**config.mk**
```make
export PLATFORM = asap7
export DESIGN_NAME = pipe_stage_buf
export DESIGN_NICKNAME = d
export VERILOG_FILES = /design/src/rtl/pipe_stage_buf.sv
export SDC_FILE = /design/constraint.sdc
export NUM_CORES = 1
export LEC_CHECK = 0
export BUFFER_PORTS_ARGS = -buffer_cell BUFx2_ASAP7_75t_R
export CAP_MARGIN = 20
export CORE_ASPECT_RATIO = 0.75
export CORE_MARGIN = 2.5
export CORE_UTILIZATION = 62
export CORNER = BC
export CTS_BUF_LIST = BUFx8_ASAP7_75t_R
export DETAILED_ROUTE_END_ITERATION = 8
export GPL_TIMING_DRIVEN = 0
export HOLD_SLACK_MARGIN = 15.0
export PLACE_DENSITY = 0.85
export SLEW_MARGIN = 20
export SYNTH_ARGS = -nofsm -noshare
export SYNTH_HDL_FRONTEND = slang
export SYNTH_SLANG_ARGS = --single-unit
export TNS_END_PERCENT = 5
```
**constraint.sdc**
```tcl
# times in ps, capacitances in fF
create_clock -name clk -period 1080 [get_ports clk]
set_input_delay 108 -clock clk [delete_from_list [all_inputs] [get_ports clk]]
set_output_delay 108 -clock clk [all_outputs]
set_load 1 [all_outputs]
```
**src/rtl/pipe_stage_buf.sv**
```systemverilog
// Two-entry pipeline register with a skid slot: fully registered valid/ready
// handshake, synchronous flush and a saturating downstream-stall counter.
module pipe_stage_buf #(
  parameter int unsigned       DATA_W = 64,
  parameter logic [DATA_W-1:0] BUBBLE = '0
) (
  input  logic              clk,
  input  logic              reset,
  input  logic              flush,
  input  logic              in_valid,
  output logic              in_ready,
  input  logic [DATA_W-1:0] in_data,
  output logic              out_valid,
  input  logic              out_ready,
  output logic [DATA_W-1:0] out_data,
  output logic [1:0]        occupancy,
  output logic [15:0]       stall_cnt
);

  localparam logic [1:0]  EMPTY     = 2'd0;
  localparam logic [1:0]  ONE       = 2'd1;
  localparam logic [1:0]  FULL      = 2'd2;
  localparam logic [15:0] STALL_MAX = 16'hFFFF;

  logic [1:0]        state, state_n;
  logic [DATA_W-1:0] main_q, main_n;
  logic [DATA_W-1:0] skid_q, skid_n;
  logic              accept, consume;

  assign accept    = in_valid & in_ready;
  assign consume   = out_valid & out_ready;
  assign occupancy = state;
  assign out_data  = main_q;

  // State and payload registers; handshake outputs are registered from the next state
  always_ff @(posedge clk or posedge reset) begin
    if (reset) begin
      state     <= EMPTY;
      main_q    <= BUBBLE;
      skid_q    <= BUBBLE;
      in_ready  <= 1'b1;
      out_valid <= 1'b0;
    end else begin
      state     <= state_n;
      main_q    <= main_n;
      skid_q    <= skid_n;
      in_ready  <= (state_n != FULL);
      out_valid <= (state_n != EMPTY);
    end
  end

  // Next-state and payload movement; main holds BUBBLE whenever the stage is empty
  always_comb begin
    state_n = state;
    main_n  = main_q;
    skid_n  = skid_q;
    if (flush) begin
      state_n = EMPTY;
      main_n  = BUBBLE;
    end else begin
      case (state)
        EMPTY: begin
          if (accept) begin
            state_n = ONE;
            main_n  = in_data;
          end
        end
        ONE: begin
          if (accept && consume) begin
            main_n = in_data;
          end else if (accept) begin
            state_n = FULL;
            skid_n  = in_data;
          end else if (consume) begin
            state_n = EMPTY;
            main_n  = BUBBLE;
          end
        end
        FULL: begin
          if (consume) begin
            state_n = ONE;
            main_n  = skid_q;
          end
        end
        default: begin
          state_n = EMPTY;
          main_n  = BUBBLE;
        end
      endcase
    end
  end

  // Saturating count of cycles where a live entry is held back by downstream
  always_ff @(posedge clk or posedge reset) begin
    if (reset) begin
      stall_cnt <= 16'd0;
    end else if (out_valid && !out_ready && (stall_cnt != STALL_MAX)) begin
      stall_cnt <= stall_cnt + 16'd1;
    end
  end

endmodule

```
==> results of run 1 <==
## layout make-up
cell class	count	area [um^2]	area share (%)
Buffer	49	3.86	2.98
Clock buffer	17	2.97	2.29
Clock inverter	15	1.30	1.00
Inverter	153	6.72	5.18
Multi-Input combinational cell	321	37.9	29.2
Sequential cell	148	56.1	43.3
Tap cell	80	2.33	1.80
Tie cell	148	6.47	4.99
Timing Repair Buffer	155	12.0	9.28
## final timing paths
| check | start | endpoint | slack [ps] | cells after the start |
|---|---|---|---|---|
| max | occupancy[1] | occupancy[1] | 828 | 2 |
| min | out_data[46] | out_data[46] | 39 | 1 |
| max reg2reg | stall_cnt[0] | stall_cnt[15] | 846 | 5 |
| min reg2reg | out_data[46] | out_data[46] | 39 | 1 |
| max in group asynchronous | reset | in_ready | 908 | 4 |
| min in group asynchronous | reset | out_data[21] | 76 | 2 |
## routing by layer
layer	vias up	routed length, um
M7	-	0
M6	0	0
M5	0	142
M4	104	381
M3	660	1180
M2	4248	793
M1	2750	-
## cell families after synthesis
kind of cell | Yosys count
and+or+nand+nor | 44
AOI/OAI and AO/OA | 267
other | 1
DFF | 148
xor gates and xnor gates | 10
buffers and inverters | 202
## placed cells by master (no fill, tap or decap), drive strengths merged
cell	n
TIEHI	148
XOR2	1
NOR2	3
AND3	1
AOI22	65
OA21	66
OR4	6
INV	167
OR2	3
BUF	221
AND2	6
NAND3	2
AND4	1
AO21	68
OR3	12
DFFASRHQN	148
OAI21	2
OAI22	64
OR5	2
NAND2	8
XNOR2	9
CKINVDC	1
AOI21	1
AO32	1
## metrics by stage
step	total power [mW]	cells
floorplan	0.575	819
global placement	0.630	1051
detailed placement	0.637	1054
CTS	0.793	1086
global route	0.817	1086
finish	0.792	1086
## power groups by stage
stage / Clock (mW) / Sequential, mW / Combinational [mW]
2_1_floorplan: 0 / 0.317 / 0.257
3_3_place_gp: 0 / 0.321 / 0.309
3_5_place_dp: 0 / 0.320 / 0.317
4_1_cts: 0.159 / 0.316 / 0.319
5_1_grt: 0.166 / 0.319 / 0.332
6_report: 0.158 / 0.316 / 0.318
## worst max-delay path: stages (launching register included)
cell         delay [ps]
DFFASRHQNx1          56
INVx1                20
BUFx2                19
## state kept, by name (all words and copies together), names as in the netlist
signal     count
in_ready       1
occupancy      2
out_data      64
out_valid      1
skid_q        64
stall_cnt     16
==> metrics.md, run 1 <==
| Metric | Value |
|---|---|
| Least setup slack across all paths after layout | `around 830 ps` |
| GR Layer Usage M4 | `under 10%` |
| Fillers | `approximately 770` |
| Leading cell types by total area after synthesis | `DFFASRHQNx1 (54%), AOI22x1 (9.1%), OAI22x1 (8.9%), OA21x2 (6.4%), INVx1 (6.4%)` |
| Main synth FF type | `DFFASRHQNx1` |
| Total GRT Usage | `around 9.2%` |
| Cell Int Power | `just over 0.5 mW` |
| Routed wire length per instance | `2.30 um` |
| Area after detailed placement | `~130 um^2` |
| Detailed placer's ending HPWL | `approximately 1900 um` |
| Crit path launch type | `register` |
| Power share of the sequential group | `between 30% and 40%` |
| Clock Skew | `between 4 and 5 ps` |
| Commonest cells in the netlist | `INVx1 (153), DFFASRHQNx1 (148), AO21x1 (68)` |
| RSZ-0062 raised after global routing | `no` |
| Share of async-settable or async-resettable flops after synthesis | `between 90% and 100%` |
| Post-CTS setup buffers | `0` |
| Die area | `325 um^2` |
| Switch Pwr | `0.278 mW` |
| Post-route worst hold slack | `roughly 40 ps` |
| Worst max-slew margin expressed relative to the limit | `74.8%` |
| Routed wire length | `approximately 2500 um` |
| Net switching share of the total power | `approximately a third` |
| Final number of hold-violating endpoints | `0` |
| Arrival time at the worst endpoint | `roughly 140 ps` |
| Avg Vias per Cell | `about 7` |
| Residual DRC count | `0` |
| Compound-gate portion of the synthesized area | `about 31%` |
| Sequential area share after synthesis | `53.6%` |
| Weighted congestion at the end of routability-driven global placement | `~0.54` |
| Crit-path max FO | `5` |
| Total number of vias | `7,762` |
| Final core utilization | `approximately four fifths` |
| Worst-skew pair later-pin latency | `between 40 and 50 ps` |
| Area Growth Syn to Fin | `24.0%` |
| Status | `completed` |
| Final nets | `between 1,000 and 1,500` |
| Htree depth | `4` |
| Worst supply voltage drop on vdd | `between 0.002 and 0.003 V` |
| Warning count from the yosys run | `1` |
| Number of storage elements in the synthesis netlist | `between 100 and 150` |
| Number of I/O pins | `153` |
| Max Transition Viols Final | `0` |
| Wire length of the first global-routing pass | `between 3000 and 4000 um` |
| Number of hold-repair buffers added at the cts stage | `0` |
| Post-synthesis share of cell area spent on xor and xnor gates | `approximately 1.5%` |
| Root buf cell | `BUFx8` |
| Sum of overflow across all layers after global routing | `0` |
| Chip width | `20.0 um` |
| Pwr per Cell Area | `between 6000 and 7000 mW/mm^2` |
| Req. time, crit path | `approximately 1000 ps` |
| Core Footprint | `approximately 160 um^2` |
| Setup TNS | `0 ps` |
| Area of all placed cells without fillers | `around 130 um^2` |
| Vias in the first global route | `around 7,200` |
| Busiest grt layer | `M2` |
| Global routing usage on M2 | `between 15 and 20%` |
| Setup-violating endpoint count in the final report | `0` |
| Total standard cell area after synthesis | `105 um^2` |
| Ratio of cells with drive above 1 in the final layout | `between 30% and 40%` |
| Cell type with the largest total area after synthesis | `DFFASRHQNx1` |
| Pin count of the biggest net entering global routing | `between 50 and 60` |
| Top cell type's share of synthesized area | `between 50 and 60%` |
| TritonCTS Sinks | `between 100 and 150` |
| CP Capture Type | `primary output` |
| Number of antenna-violating nets in the routed design | `0` |
| Fmax achieved | `a little under 4 GHz` |
| Average footprint of a synthesized cell | `roughly 0.16 um^2` |
| Port bufs | `between 150 and 200` |
| Portion of the clock cycle consumed by the worst path in the final layout | `23.3%` |
| Final worst path period need | `about 250 ps` |
| Combinational share of power | `40.2%` |
| Effective utilization at floorplan | `64.8%` |
| Dominant combinational cell family by area after synthesis | `compound AO/OA/AOI/OAI gates` |
| Simple-Gate Fraction of Synth Area | `between 4 and 5%` |
| Die outline height | `16.2 um` |
| Placement Setup Slack | `between 700 and 800 ps` |
| Synth cell types | `27` |
| Transition at the pin with the smallest max-transition slack | `just over 80 ps` |
| Ant. Diodes | `0` |
| Setup CP Type | `register to primary output` |
| Total leakage power | `55.0 nW` |
| Maximum buffer depth of the clock tree | `2` |
| Path category of the worst min-delay check | `register to register` |
| Global Route M3 Usage | `between 10% and 20%` |
| Count of instances resized after the clock tree is built | `0` |
| MaxCap Viol Count | `0` |
| Detailed-routing iteration count for the pre-antenna-repair pass | `4` |
| TritonCTS clock tree | `built` |
| FP Rows | `40` |
| Number of DRC violations after detailed-routing iteration 0 | `between 200 and 250` |
| Adder-cell share of the synthesized area | `0%` |
| Most used standard cell by instance count after synthesis | `INVx1` |
| CTS Buf Count | `17` |
| Clock-pin slew of the registers on the worst-case setup and hold paths | `14 ps` |
| Share of power burned in the clock network | `approximately 20%` |
| Cell count after synthesis | `roughly 670` |
Power figures use the tool's default switching activity.
==> run 2: changes to the inputs <==
ABC_AREA = 1   (was not set)
CORE_UTILIZATION = 59   (was 62)
PLACE_DENSITY = 0.8   (was 0.85)
clock period = 260 ps   (was 1080 ps; I/O delays follow)
==> metrics.md, run 2 <==
| Metric | Value |
|---|---|
| Status | `completed` |
| Setup CP Type | `register to register` |
| M3 wire len | `1310 um (+11%)` |
| Post-route worst hold slack | `16.1 ps (-22.8 ps)` |
| Worst supply voltage drop on vdd | `0.0113 V (+300%)` |
| Transition at the pin with the smallest max-transition slack | `77.2 ps (-3.51 ps)` |
| Max Transition Viols Final | `0 (unchanged)` |
| Avg Vias per Cell | `6.45 (-9.8%)` |
| Final nets | `1,346 (+27%)` |
| Warning count from the yosys run | `1 (unchanged)` |
| Core Footprint | `191 um^2 (+18%)` |
| Top cell type's share of synthesized area | `48.9% (-4.8 points)` |
| MaxCap Viol Count | `0 (unchanged)` |
| Share of async-settable or async-resettable flops after synthesis | `100% (unchanged)` |
| Cell count after synthesis | `806 (+20%)` |
| Htree depth | `4 (unchanged)` |
| TritonCTS Sinks | `148 (unchanged)` |
| Vias in the first global route | `8,319 (+16%)` |
| Fmax achieved | `around 4.6 GHz` |
| Routed wire length | `2740 um (+9.7%)` |
| Total leakage power | `73.9 nW (+34%)` |
| Area Growth Syn to Fin | `31.8%` |
| Leading cell types by total area after synthesis | `DFFASRHQNx1 (49%), NAND2x1 (7.5%), AOI21x1 (7.4%), OAI21x1 (6.9%), AND3x1 (6.2%)` |
| Wire length of the first global-routing pass | `4350 um (+13%)` |
| Die outline height | `17.1 um (+5.1%)` |
| FP Rows | `44 (+10%)` |
| Commonest cells in the netlist | `DFFASRHQNx1 (148), INVx1 (130), NAND2x1 (98)` |
| Ratio of cells with drive above 1 in the final layout | `34.4% (+2.5 points)` |
| Maximum buffer depth of the clock tree | `2 (unchanged)` |
| Clock Skew | `3.72 ps (-0.361 ps)` |
| TritonCTS clock tree | `built` |
| Routed wire length per instance | `1.99 um (-14%)` |
| Worst max-slew margin expressed relative to the limit | `75.9% (+1.1 points)` |
| Chip width | `21.1 um (+5.6%)` |
| Inst Count DP | `1,196 (+13%)` |
| Port bufs | `152 (unchanged)` |
| Number of DRC violations after detailed-routing iteration 0 | `254 (+21%)` |
| Final number of hold-violating endpoints | `0 (unchanged)` |
| Final worst path period need | `219 ps` |
| Worst-skew pair later-pin latency | `48 ps (about the same)` |
| Detail Route M4 WL | `361 um (-5.2%)` |
| Path category of the worst min-delay check | `primary input to register` |
| CTS Buf Count | `17 (unchanged)` |
| Setup-violating endpoint count in the final report | `0 (unchanged)` |
| Total number of vias | `8,882 (+14%)` |
| Detailed-routing iteration count for the pre-antenna-repair pass | `4 (unchanged)` |
| Pwr per Cell Area | `18,700 mW/mm^2 (+210%)` |
| Non-filler cells in the finished layout | `1,378 (+27%)` |
| Number of antenna-violating nets in the routed design | `0 (unchanged)` |
| Final core utilization | `79.4% (-0.87 points)` |
| Root buf cell | `BUFx8` |
| Commonest cells after routing, fill and taps aside | `BUFx2 (328), DFFASRHQNx1 (148), TIEHIx1 (148)` |
| Req. time, crit path | `294 ps (-678 ps)` |
| RSZ-0062 raised after global routing | `no` |
| Pin count of the biggest net entering global routing | `46 (-12%)` |
| Clock-pin slew of the registers on the worst-case setup and hold paths | `15 ps (about the same)` |
| CP Capture Type | `register` |
| Effective utilization at floorplan | `60.3% (-4.5 points)` |
| Average footprint of a synthesized cell | `0.142 um^2 (-8.5%)` |
| Total standard cell area after synthesis | `115 um^2 (+9.8%)` |
| Number of I/O pins | `153 (unchanged)` |
| Portion of the clock cycle consumed by the worst path in the final layout | `between 80% and 90%` |
| Crit path launch type | `register` |
| Total GRT Usage | `9.24% (+0.077 points)` |
| Detailed placer's ending HPWL | `1970 um (+3.9%)` |
| Arrival time at the worst endpoint | `253 ps (+109 ps)` |
| Residual DRC count | `0 (unchanged)` |
| Length of routed wiring on M2 | `946 um (+19%)` |
| Sum of overflow across all layers after global routing | `0 (unchanged)` |
| Die area | `361 um^2 (+11%)` |
| Sequential area share after synthesis | `48.9% (-4.8 points)` |
| Crit-path max FO | `10 (+5)` |
| Ant. Diodes | `0 (unchanged)` |
| Most frequent standard cell in the layout excluding fill and tap cells | `BUFx2` |
| Weighted congestion at the end of routability-driven global placement | `0.555 (+1.8%)` |
| Main synth FF type | `DFFASRHQNx1` |
| Cell type with the largest total area after synthesis | `DFFASRHQNx1` |
| Number of storage elements in the synthesis netlist | `148 (unchanged)` |
| Synth cell types | `28 (+3.7%)` |
| Most used standard cell by instance count after synthesis | `DFFASRHQNx1` |
==> run 2: cells by family after synthesis <==
kind of cell / Yosys count / synth area share [%]
xor+xnor: 7 / 0.978
other cells: 1 / 0.0381
flops: 148 / 48.9
buf+inv: 186 / 9.78
compound gates: 215 / 20.5
simple gates: 249 / 19.9
==> run 2: metal layers <==
metal | GRT usage (%) | up-vias
M5 | 2.32 | 2
M3 | 18.5 | 690
M1 | - | 3343
M6 | 0 | 0
M4 | 3.53 | 105
M2 | 20.6 | 4742
M7 | 0 | -
==> run 2: final cells by class <==
class / count / area [um^2]
plain buffers: 48 / 5.04
repair buffers: 305 / 23.0
clock inverters: 15 / 1.50
inverters: 138 / 6.23
tie cells: 148 / 6.47
fillers: 893 / 39.2
multi-input cells: 471 / 47.5
well taps: 88 / 2.57
flip-flops and latches: 148 / 56.1
clock buffers: 17 / 2.97
==> run 2: what timing repair did <==
action                                 4_1_cts  5_1_grt
setup buffers                                0        0
hold buffers                               147        3
gates resized for setup                      0        0
endpoints found under the hold margin      159        3
==> run 2: worst paths after layout <==
kind / end / from / slack [ps] / cells past startpoint
max: out_data[36] / occupancy[1] / 41 / 9
min: out_data[19] / in_data[19] / 16 / 5
max reg2reg: out_data[36] / occupancy[1] / 41 / 9
min reg2reg: stall_cnt[14] / stall_cnt[14] / 42 / 1
max in group asynchronous: in_ready / reset / 142 / 7
min in group asynchronous: skid_q[40] / reset / 20 / 5
==> run 2: stage by stage <==
step                setup WS (ps)  TNS [ps]  power [mW]  area (um^2)
floorplan                    39.0         0        1.89          121
global placement            -26.5     -26.5        2.09          135
detailed placement           47.6         0        2.11          136
CTS                          42.8         0        2.84          151
global route                 32.7         0        2.93          151
finish                       40.6         0        2.83          151
==> run 2: report_power, final <==
part	internal, mW	leakage [nW]	total (mW)	switching (mW)
sequential	1.04	16.7	1.16	0.124
clock	0.329	3.55	0.687	0.358
combinational	0.452	53.6	0.987	0.535
total	1.82	73.9	2.83	1.02
==> run 2: worst max-delay path, cell delays in order (launching register included) <==
cell         delay (ps)
DFFASRHQNx1          53
INVx2                16
NOR2x1               16
AND2x4               22
AO21x1               16
BUFx6f               16
BUFx3                25
AOI21x1              10
BUFx2                16
OAI21x1               8
==> run 3: changes to the inputs <==
clock period = 225 ps   (was 260 ps; I/O delays follow)
==> metrics.md, run 3 (synthesis gave the netlist of run 2 again) <==
| Metric | Value |
|---|---|
| Path category of the worst min-delay check | `primary input to register` |
| Die outline height | `17.1 um (unchanged)` |
| GR Layer Usage M4 | `3.52% (-0.011 points)` |
| Core Footprint | `191 um^2 (unchanged)` |
| Total number of vias | `9,297 (+4.7%)` |
| Setup-violating endpoint count in the final report | `0 (unchanged)` |
| Area Growth Syn to Fin | `36.0%` |
| Final number of hold-violating endpoints | `0 (unchanged)` |
| RSZ-0062 raised after global routing | `no` |
| Clock Skew | `3.72 ps (-0.00855 ps)` |
| Routed wire length | `2890 um (+5.3%)` |
| Port bufs | `152 (unchanged)` |
| Busiest grt layer | `M2` |
| Crit path launch type | `register` |
| Total leakage power | `77.2 nW (+4.5%)` |
| Pwr per Cell Area | `21,400 mW/mm^2 (+14%)` |
| Transition at the pin with the smallest max-transition slack | `99.3 ps (+22.1 ps)` |
| Final worst path period need | `212 ps (-6.92 ps)` |
| Htree depth | `4 (unchanged)` |
| Weighted congestion at the end of routability-driven global placement | `0.555 (unchanged)` |
| Sum of overflow across all layers after global routing | `0 (unchanged)` |
| Chip width | `21.1 um (unchanged)` |
| Number of DRC violations after detailed-routing iteration 0 | `250 (-1.6%)` |
| Residual DRC count | `0 (unchanged)` |
| Max Transition Viols Final | `0 (unchanged)` |
| Area of all placed cells without fillers | `156 um^2 (+3.2%)` |
| MaxCap Viol Count | `0 (unchanged)` |
| Final core utilization | `82.0% (+2.5 points)` |
| Global routing usage on M2 | `21.1% (+0.48 points)` |
| Total GRT Usage | `9.64% (+0.39 points)` |
| Commonest cells after routing, fill and taps aside | `BUFx2 (393), DFFASRHQNx1 (148), TIEHIx1 (148)` |
| Maximum buffer depth of the clock tree | `2 (unchanged)` |
| Status | `completed` |
| Crit-path max FO | `10 (unchanged)` |
| TritonCTS Sinks | `148 (unchanged)` |
| Area after detailed placement | `136 um^2 (unchanged)` |
| Die area | `361 um^2 (unchanged)` |
| Root buf cell | `BUFx8` |
| Wire length of the first global-routing pass | `4530 um (+4.1%)` |
| CP Capture Type | `register` |
| Detailed placer's ending HPWL | `1970 um (unchanged)` |
| Avg Vias per Cell | `6.44 (-0.11%)` |
| Worst supply voltage drop on vdd | `0.0130 V (+15%)` |
| Setup CP Type | `register to register` |
| Number of I/O pins | `153 (unchanged)` |
| Ant. Diodes | `0 (unchanged)` |
| Count of instances resized after the clock tree is built | `0 (unchanged)` |
| Worst-skew pair later-pin latency | `48 ps (about the same)` |
| Number of antenna-violating nets in the routed design | `0 (unchanged)` |
| Global Route M3 Usage | `19.7% (+1.2 points)` |
| TritonCTS clock tree | `built` |
| FP Rows | `44 (unchanged)` |
| Pin count of the biggest net entering global routing | `46 (unchanged)` |
| Ratio of cells with drive above 1 in the final layout | `37.6% (+3.2 points)` |
| Req. time, crit path | `258 ps (-35 ps)` |
| Arrival time at the worst endpoint | `246 ps (-7 ps)` |
| Final nets | `1,412 (+4.9%)` |
| Worst max-slew margin expressed relative to the limit | `69.0% (-6.9 points)` |
| CTS Buf Count | `17 (unchanged)` |
| Fmax achieved | `4.71 GHz (+3.3%)` |
| Effective utilization at floorplan | `60.3% (unchanged)` |
| Detailed-routing iteration count for the pre-antenna-repair pass | `4 (unchanged)` |
| Portion of the clock cycle consumed by the worst path in the final layout | `94.4% (+10 points)` |
| Clock-pin slew of the registers on the worst-case setup and hold paths | `12 ps (-3 ps)` |
| Most frequent standard cell in the layout excluding fill and tap cells | `BUFx2` |
| Setup TNS | `0 ps (unchanged)` |
| Vias in the first global route | `8,666 (+4.2%)` |
| Routed wire length per instance | `2.00 um (+0.48%)` |
| Power consumption | `3.35 mW (+18%)` |
[run 3: cell types whose count changed in the layout (fill, tap and decap cells not counted), sizes merged]
cell	previous run	this run
BUF	370	436
[run 3: cell type report]
class	count	area (um^2)
well taps	88	2.57
clock inverters	15	1.50
plain buffers	48	5.04
tie cells	148	6.47
multi-input cells	471	47.5
flip-flops and latches	148	56.1
inverters	138	6.23
clock buffers	17	2.97
repair buffers	371	27.8
fillers	856	34.4
[run 3: final timing paths]
| check | start | endpoint | cells past startpoint | slack, ps |
|---|---|---|---|---|
| setup / recovery | occupancy[1] | out_data[41] | 9 | 13 |
| hold / removal | in_data[0] | skid_q[0] | 4 | 17 |
| setup reg to reg | occupancy[1] | out_data[41] | 9 | 13 |
| hold reg to reg | stall_cnt[14] | stall_cnt[14] | 1 | 42 |
| max in group asynchronous | reset | in_ready | 7 | 133 |
| min in group asynchronous | reset | skid_q[55] | 6 | 26 |
[run 3: critical path, stage by stage (launching register included)]
cell	delay, ps
DFFASRHQNx1	48
INVx2	14
NOR2x1	15
AND2x4	22
AO21x1	16
BUFx6f	17
BUFx3	25
AOI21x1	9
BUFx2	15
OAI21x1	10
[run 3: power breakdown]
part           internal, mW  switching (mW)
Clock                 0.381           0.416
Combinational         0.570           0.640
Sequential             1.20           0.144
[run 3: through the flow]
stage,hold slack [ps],worst slack [ps],instances
after global placement,40.1,-58.0,1193
after detailed placement,34.8,12.6,1196
after floorplan,26.0,7.51,953
after global routing,15.1,5.74,1444
after CTS,15.1,7.82,1442
final,17.1,12.6,1444
[run 3: layer usage]
metal  vias to the layer above  wire (um)
M2                        4975        986
M6                           0          0
M3                         731       1420
M4                         112        363
M7                           -          0
M1                        3475          -
M5                           4        120
[run 3: repair_timing]
action / 4_1_cts / 5_1_grt
endpoints found under the hold margin: 173 / 1
hold buffers: 214 / 1
setup buffers: 0 / 1
endpoints found under the setup margin: 0 / 18
